`config.mk`:
```
export PLATFORM = ihp-sg13g2
export DESIGN_NAME = emu_scan_ctrl
export DESIGN_NICKNAME = d
export VERILOG_FILES = /design/src/rtl/emu_scan_pkg.sv /design/src/rtl/emu_scan_mux.sv /design/src/rtl/emu_scan_ctrl.sv
export SDC_FILE = /design/constraint.sdc
export NUM_CORES = 1
export LEC_CHECK = 0
export ABC_AREA = 1
export BUFFER_PORTS_ARGS = -buffer_cell sg13g2_buf_2
export CORE_MARGIN = 20
export CORE_UTILIZATION = 31
export DETAILED_ROUTE_END_ITERATION = 8
export PLACE_DENSITY = 0.7
export SYNTH_ARGS = -nofsm -noshare
export SYNTH_HDL_FRONTEND = slang
export SYNTH_SLANG_ARGS = --single-unit
```
`constraint.sdc`:
```
create_clock -name clk -period 1.5 [get_ports clk]
set_input_delay 0.225 -clock clk [delete_from_list [all_inputs] [get_ports clk]]
set_output_delay 0.225 -clock clk [all_outputs]
set_load 0.05 [all_outputs]
```
`src/rtl/emu_scan_pkg.sv`:
```
// -----------------------------------------------------------------------------
// emu_scan_pkg
// Shared types and constants for the emulator checkpoint scan controller.
//   state_e : controller FSM states
//   cmd_t   : latched host command (operation + target chain)
//   OP_*    : operation encodings carried on cmd_op
//   TGT_*   : chain encodings carried on cmd_tgt
// -----------------------------------------------------------------------------
package emu_scan_pkg;

  typedef enum logic [2:0] {
    IDLE = 3'd0,
    PREP = 3'd1,
    DUMP = 3'd2,
    LOAD = 3'd3,
    FIN  = 3'd4
  } state_e;

  localparam logic OP_DUMP    = 1'b0;
  localparam logic OP_RESTORE = 1'b1;

  localparam logic TGT_FF  = 1'b0;
  localparam logic TGT_RAM = 1'b1;

  typedef struct packed {
    logic op;
    logic tgt;
  } cmd_t;

endpackage : emu_scan_pkg

```
`src/rtl/emu_scan_mux.sv`:
```
// -----------------------------------------------------------------------------
// emu_scan_mux
// Purely combinational steering between the controller and the two chains.
// The selected chain receives scan/dir/sdi; the other chain is held at
// scan=0, dir=0, sdi=0. The selected chain's head beat is returned on sel_sdo.
// Ports:
//   tgt                       : selected chain (TGT_FF / TGT_RAM)
//   scan_en, dir, sdi         : controller-side shift controls and data
//   sel_sdo                   : head beat of the selected chain
//   ff_scan/ff_dir/ff_sdi     : FF chain controls      ff_sdo  : FF head beat
//   ram_scan/ram_dir/ram_sdi  : RAM chain controls     ram_sdo : RAM head beat
// -----------------------------------------------------------------------------
module emu_scan_mux
  import emu_scan_pkg::*;
#(
  parameter int DATA_W = 64
) (
  input  logic              tgt,
  input  logic              scan_en,
  input  logic              dir,
  input  logic [DATA_W-1:0] sdi,
  output logic [DATA_W-1:0] sel_sdo,

  output logic              ff_scan,
  output logic              ff_dir,
  output logic [DATA_W-1:0] ff_sdi,
  input  logic [DATA_W-1:0] ff_sdo,

  output logic              ram_scan,
  output logic              ram_dir,
  output logic [DATA_W-1:0] ram_sdi,
  input  logic [DATA_W-1:0] ram_sdo
);

  // Kept apart from the drive block so the sdo -> sdi rotate path in the
  // parent never looks like a loop through a single process.
  assign sel_sdo = (tgt == TGT_RAM) ? ram_sdo : ff_sdo;

  always_comb begin
    // NOTE: every output gets a default before the branches, so no path
    // leaves a signal unassigned and no latch is inferred.
    ff_scan  = 1'b0;
    ff_dir   = 1'b0;
    ff_sdi   = '0;
    ram_scan = 1'b0;
    ram_dir  = 1'b0;
    ram_sdi  = '0;
    if (tgt == TGT_RAM) begin
      ram_scan = scan_en;
      ram_dir  = dir;
      ram_sdi  = sdi;
    end else begin
      ff_scan  = scan_en;
      ff_dir   = dir;
      ff_sdi   = sdi;
    end
  end

endmodule : emu_scan_mux

```
`src/rtl/emu_scan_ctrl.sv`:
```
// -----------------------------------------------------------------------------
// emu_scan_ctrl
// Checkpoint dump/restore sequencer for the emulator FF and RAM scan chains.
// One host command at a time: the DUT is halted, the chosen chain is shifted
// one beat per handshake, and done pulses for one cycle at the end.
// Dump rotates the chain (sdo fed back to sdi) so its contents survive.
// Ports:
//   clk, rst_n                    : emulator clock, async active-low reset
//   cmd_valid/cmd_ready           : command handshake (ready only when idle)
//   cmd_op, cmd_tgt               : 0=dump/1=restore, 0=FF/1=RAM
//   host_halt                     : user pause, ORed into halt
//   out_valid/ready/data/last     : dump beat stream to the host
//   in_valid/ready/data/last      : restore beat stream from the host
//   busy, done, err               : status (err = sticky in_last framing error)
//   halt                          : DUT freeze
//   ff_*/ram_*                    : scan enable, direction, data in/out
// -----------------------------------------------------------------------------
module emu_scan_ctrl
  import emu_scan_pkg::*;
#(
  parameter int DATA_W    = 64,
  parameter int FF_BEATS  = 3,
  parameter int RAM_BEATS = 4,
  parameter int CNT_W     = 16
) (
  input  logic              clk,
  input  logic              rst_n,

  input  logic              cmd_valid,
  output logic              cmd_ready,
  input  logic              cmd_op,
  input  logic              cmd_tgt,
  input  logic              host_halt,

  output logic              out_valid,
  input  logic              out_ready,
  output logic [DATA_W-1:0] out_data,
  output logic              out_last,

  input  logic              in_valid,
  output logic              in_ready,
  input  logic [DATA_W-1:0] in_data,
  input  logic              in_last,

  output logic              busy,
  output logic              done,
  output logic              err,
  output logic              halt,

  output logic              ff_scan,
  output logic              ff_dir,
  output logic [DATA_W-1:0] ff_sdi,
  input  logic [DATA_W-1:0] ff_sdo,

  output logic              ram_scan,
  output logic              ram_dir,
  output logic [DATA_W-1:0] ram_sdi,
  input  logic [DATA_W-1:0] ram_sdo
);

  localparam logic [CNT_W-1:0] FF_LAST  = CNT_W'(FF_BEATS - 1);
  localparam logic [CNT_W-1:0] RAM_LAST = CNT_W'(RAM_BEATS - 1);

  // ---------------------------------------------------------------------------
  // State
  // ---------------------------------------------------------------------------
  state_e           state_q, state_d;
  cmd_t             cmd_q, cmd_d;
  logic [CNT_W-1:0] cnt_q, cnt_d;
  logic             err_q, err_d;
  logic             done_q, done_d;
  logic             busy_q, busy_d;
  logic             cmd_ready_q, cmd_ready_d;

  // ---------------------------------------------------------------------------
  // Datapath decode
  // ---------------------------------------------------------------------------
  logic [CNT_W-1:0]  last_idx;
  logic              at_last;
  logic              out_hs;
  logic              in_hs;
  logic              scan_en;
  logic              dir;
  logic [DATA_W-1:0] sdi;
  logic [DATA_W-1:0] sel_sdo;

  assign last_idx = (cmd_q.tgt == TGT_RAM) ? RAM_LAST : FF_LAST;
  assign at_last  = (cnt_q == last_idx);
  assign out_hs   = (state_q == DUMP) && out_ready;
  assign in_hs    = (state_q == LOAD) && in_valid;

  // The chain only advances on a handshake, so a stall holds both the chain
  // position and the beat counter.
  assign scan_en  = out_hs || in_hs;
  assign dir      = (state_q == LOAD);

  always_comb begin
    sdi = '0;
    unique case (state_q)
      DUMP:    sdi = sel_sdo;   // circular rotate preserves the chain
      LOAD:    sdi = in_data;
      default: sdi = '0;
    endcase
  end

  emu_scan_mux #(
    .DATA_W (DATA_W)
  ) u_mux (
    .tgt      (cmd_q.tgt),
    .scan_en  (scan_en),
    .dir      (dir),
    .sdi      (sdi),
    .sel_sdo  (sel_sdo),
    .ff_scan  (ff_scan),
    .ff_dir   (ff_dir),
    .ff_sdi   (ff_sdi),
    .ff_sdo   (ff_sdo),
    .ram_scan (ram_scan),
    .ram_dir  (ram_dir),
    .ram_sdi  (ram_sdi),
    .ram_sdo  (ram_sdo)
  );

  // ---------------------------------------------------------------------------
  // Next-state logic
  // ---------------------------------------------------------------------------
  always_comb begin
    state_d = state_q;
    cmd_d   = cmd_q;
    cnt_d   = cnt_q;
    err_d   = err_q;

    unique case (state_q)
      IDLE: begin
        // cmd_ready_q stays low for the first cycle after reset release.
        if (cmd_valid && cmd_ready_q) begin
          cmd_d.op  = cmd_op;
          cmd_d.tgt = cmd_tgt;
          cnt_d     = '0;
          err_d     = 1'b0;
          state_d   = PREP;
        end
      end

      // One quiet cycle with halt up so the DUT is frozen before shifting.
      PREP: state_d = (cmd_q.op == OP_RESTORE) ? LOAD : DUMP;

      DUMP: begin
        if (out_ready) begin
          cnt_d = cnt_q + 1'b1;
          if (at_last) state_d = FIN;
        end
      end

      LOAD: begin
        if (in_valid) begin
          cnt_d = cnt_q + 1'b1;
          if (at_last) begin
            // A full-length restore must end with in_last on its final beat.
            if (!in_last) err_d = 1'b1;
            state_d = FIN;
          end else if (in_last) begin
            // Early in_last: stop here, chain is left partially loaded.
            err_d   = 1'b1;
            state_d = FIN;
          end
        end
      end

      FIN:     state_d = IDLE;

      default: state_d = IDLE;
    endcase

    // Status outputs are registered copies of the next state's decode.
    done_d      = (state_d == FIN);
    busy_d      = (state_d != IDLE);
    cmd_ready_d = (state_d == IDLE);
  end

  // ---------------------------------------------------------------------------
  // Registers
  // ---------------------------------------------------------------------------
  // NOTE: sequential state is updated only with non-blocking assignments so
  // every flop samples the pre-edge value of every other flop.
  always_ff @(posedge clk or negedge rst_n) begin
    if (!rst_n) begin
      state_q     <= IDLE;
      cmd_q       <= '0;
      cnt_q       <= '0;
      err_q       <= 1'b0;
      done_q      <= 1'b0;
      busy_q      <= 1'b0;
      cmd_ready_q <= 1'b0;
    end else begin
      state_q     <= state_d;
      cmd_q       <= cmd_d;
      cnt_q       <= cnt_d;
      err_q       <= err_d;
      done_q      <= done_d;
      busy_q      <= busy_d;
      cmd_ready_q <= cmd_ready_d;
    end
  end

  // ---------------------------------------------------------------------------
  // Outputs
  // ---------------------------------------------------------------------------
  assign cmd_ready = cmd_ready_q;
  assign busy      = busy_q;
  assign done      = done_q;
  assign err       = err_q;
  assign halt      = host_halt || busy_q;

  assign out_valid = (state_q == DUMP);
  assign out_data  = (state_q == DUMP) ? sel_sdo : '0;
  assign out_last  = (state_q == DUMP) && at_last;
  assign in_ready  = (state_q == LOAD);

endmodule : emu_scan_ctrl

```
==> flow_metrics.tcl <==
set metrics [dict create \
    finalSetupTns_ns 0 \
    slew_viol_final 0 \
    worstMarginPinSlew_ns 0.260 \
    finalNetCount 1276 \
    insertion_delay_ns 0.19 \
    crit_arrival_ns 1.26 \
    finalWirelength_mm 35.1 \
    chipWidth_um 176 \
    clockBufferDepth 2 \
    antenna_found_initial 0 \
    reg2reg_from "done" \
    hpwl_mm 29.2 \
    critPathLaunchType "register" \
    synth-seq-area-share_pct 20.5 \
    cts.sinks 24 \
    die_h_um 176 \
    rows 35 \
    fin_ws_ns 0.0171 \
    layout_commonest_cell "buf_2" \
    drive_gt1_share_pct 66.1 \
    fanout_violations 0 \
    synthToLayoutAreaGrowth_pct 116 \
    drc 0 \
    dpl-instance-area_um2 10700 \
    ys_warn_count 1 \
    ant_nets 0 \
    fmaxAchievable_ghz 0.674 \
    mostFrequentLayoutCells "buf_2 (331), nand2_1 (152), nor2_2 (115)" \
    antenna_cells 0 \
    hold_viol_final 0 \
    drtIter0Drc 435 \
    p_per_area_nw_per_um2 1010 \
    critPathLaunch "done" \
    num_vias 5979 \
    power_leakage_nw 473 \
    coreArea_um2 18000 \
    well_tap_count 0 \
    dp_worst_setup_slack_ns 0.0399 \
    period_needed_ns 1.48 \
    slew_headroom_pct 89.6 \
    grtUsageTotal_pct 13.5 \
    syn_inst 598 \
    rsz0062_at_grt "yes" \
    placed_cells 1043 \
    n_fill_cell 938 \
    critPathCaptureType "output pin" \
    numCtsBuffers 5 \
    firstDrtPassIters 5 \
    portBuffers 404 \
    gp_congestion 0.686 \
    hold_class "in -> reg" \
    synth_cell_type_count 27 \
    clkTransAtPathRegs_ns 0.05 \
    hold_start "cmd_op" \
    peakVddDrop_mv 14.2 \
    num_io_pins 405 \
    path_max_fanout 4 \
    ys_ff_latch 24 \
    maxCapViolCount 0 \
    design_area_um2 12400 \
    setup_viol 0 \
    fin_skew_ns 0.00561 \
    wire_per_inst_um 32.6 \
    cts_hold_buf 0 \
    cts_tree "built" \
    fin_cells 1076 \
    grt_pass1_wl_mm 45.2 \
    grt-ovfl-total 0 \
    final_core_util_pct 68.9 \
    die_area_um2 31000 \
    status "completed" \
    grt_pass1_vias 5596 \
    syn_area_um2 5740 \
    worstSetupPathType "reg -> out" \
    grt_max_degree 9 \
    syn_area_per_cell_um2 9.59 \
    routed_via_density 5.56 \
    cts-root-buf "buf_4" \
    start_util_pct 31.9 \
    syn_nets 799 \
    worst-endpoint-required_ns 1.27 \
    fin_crit_sh_pct 98.9 \
    htreeDepth 2 \
]
[critical path, stage by stage (launching register included)]
cell and delay [ns]:
dfrbpq_2 0.20, inv_4 0.03, nand2_2 0.07, nor2_2 0.10, buf_8 0.11, inv_8 0.02, nand2_2 0.02, nor2b_2 0.12
nor2b_2 0.05, nor2_2 0.08, inv_2 0.07, nor2_2 0.08, buf_8 0.10
[through the flow]
step | hold WS (ns) | power (mW)
detailed placement | 0.299 | 10.5
CTS | 0.217 | 11.1
finish | 0.220 | 12.5
global route | 0.212 | 13.0
global placement | 0.286 | 10.5
floorplan | 0.281 | 7.76
[worst paths after layout]
check / endpoint / slack, ns / depth (start not counted)
hold / removal: cmd_q[1] / 0.22 / 2
setup / recovery: ff_scan / 0.02 / 12
min in group asynchronous: cnt_q[15] / 0.24 / 1
hold reg to reg: err / 0.31 / 2
max in group asynchronous: cnt_q[11] / 0.95 / 2
setup reg to reg: cnt_q[0] / 0.05 / 17
[layout make-up]
class	count	area, µm²	share of cell area [%]
clock buffers	8	94.3	0.762
flip-flops and latches	24	1180	9.54
repair buffers	514	5830	47.1
inverters	31	203	1.64
multi-input cells	499	5070	41.0
[repair_timing]
action / CTS / global route
gates resized for setup: 67 / 166
setup endpoints to repair: 130 / 135
pin swaps: 3 / 13
setup buffers: 5 / 20
[synthesized netlist by cell type, drive strengths merged]
| cell | number | area (µm²) |
|---|---|---|
| nor2b | 6 | 58.1 |
| xnor2 | 1 | 14.5 |
| dfrbpq | 24 | 1180 |
| mux2 | 1 | 18.1 |
| or2 | 1 | 9.07 |
| o21ai | 13 | 118 |
| nand3 | 14 | 127 |
| nand2 | 157 | 1150 |
| buf | 44 | 330 |
| nor3 | 12 | 116 |
| inv | 31 | 178 |
| a22oi | 1 | 10.8 |
| nand3b | 3 | 38.1 |
| nor2 | 149 | 1090 |
| nand2b | 1 | 9.07 |
| xor2 | 1 | 14.5 |
| a21oi | 132 | 1200 |
| nor4 | 1 | 10.9 |
| a21o | 1 | 12.7 |
| nand4 | 5 | 54.4 |
[state kept, by name, indices dropped and copies added, names as in the netlist]
name	count
cmd_q	2
err	1
cnt_q	16
cmd_ready	1
state_q	2
done	1
busy	1
[cells by family (layout without fill, tap and decap cells)]
family,Yosys count,count (layout),synth area share [%]
buf+inv,75,553,8.86
compound gates,147,147,23.3
flops,24,24,20.5
xor+xnor,2,2,0.506
simple gates,349,349,46.5
mux,1,1,0.316
[routing by layer]
metal   global-route usage (%)  wire length [µm]
Metal5                   0.205               207
Metal4                   0.616              2360
Metal3                    21.8             15300
Metal2                    32.8             17200
[power by group]
group | switching [mW] | total [mW] | internal [mW]
Combinational | 7.27 | 11.0 | 3.75
Clock | 0.145 | 0.291 | 0.146
Sequential | 0.0852 | 1.19 | 1.10
Total | 7.50 | 12.5 | 4.99
Note: power is estimated with default switching activity, not from simulation.
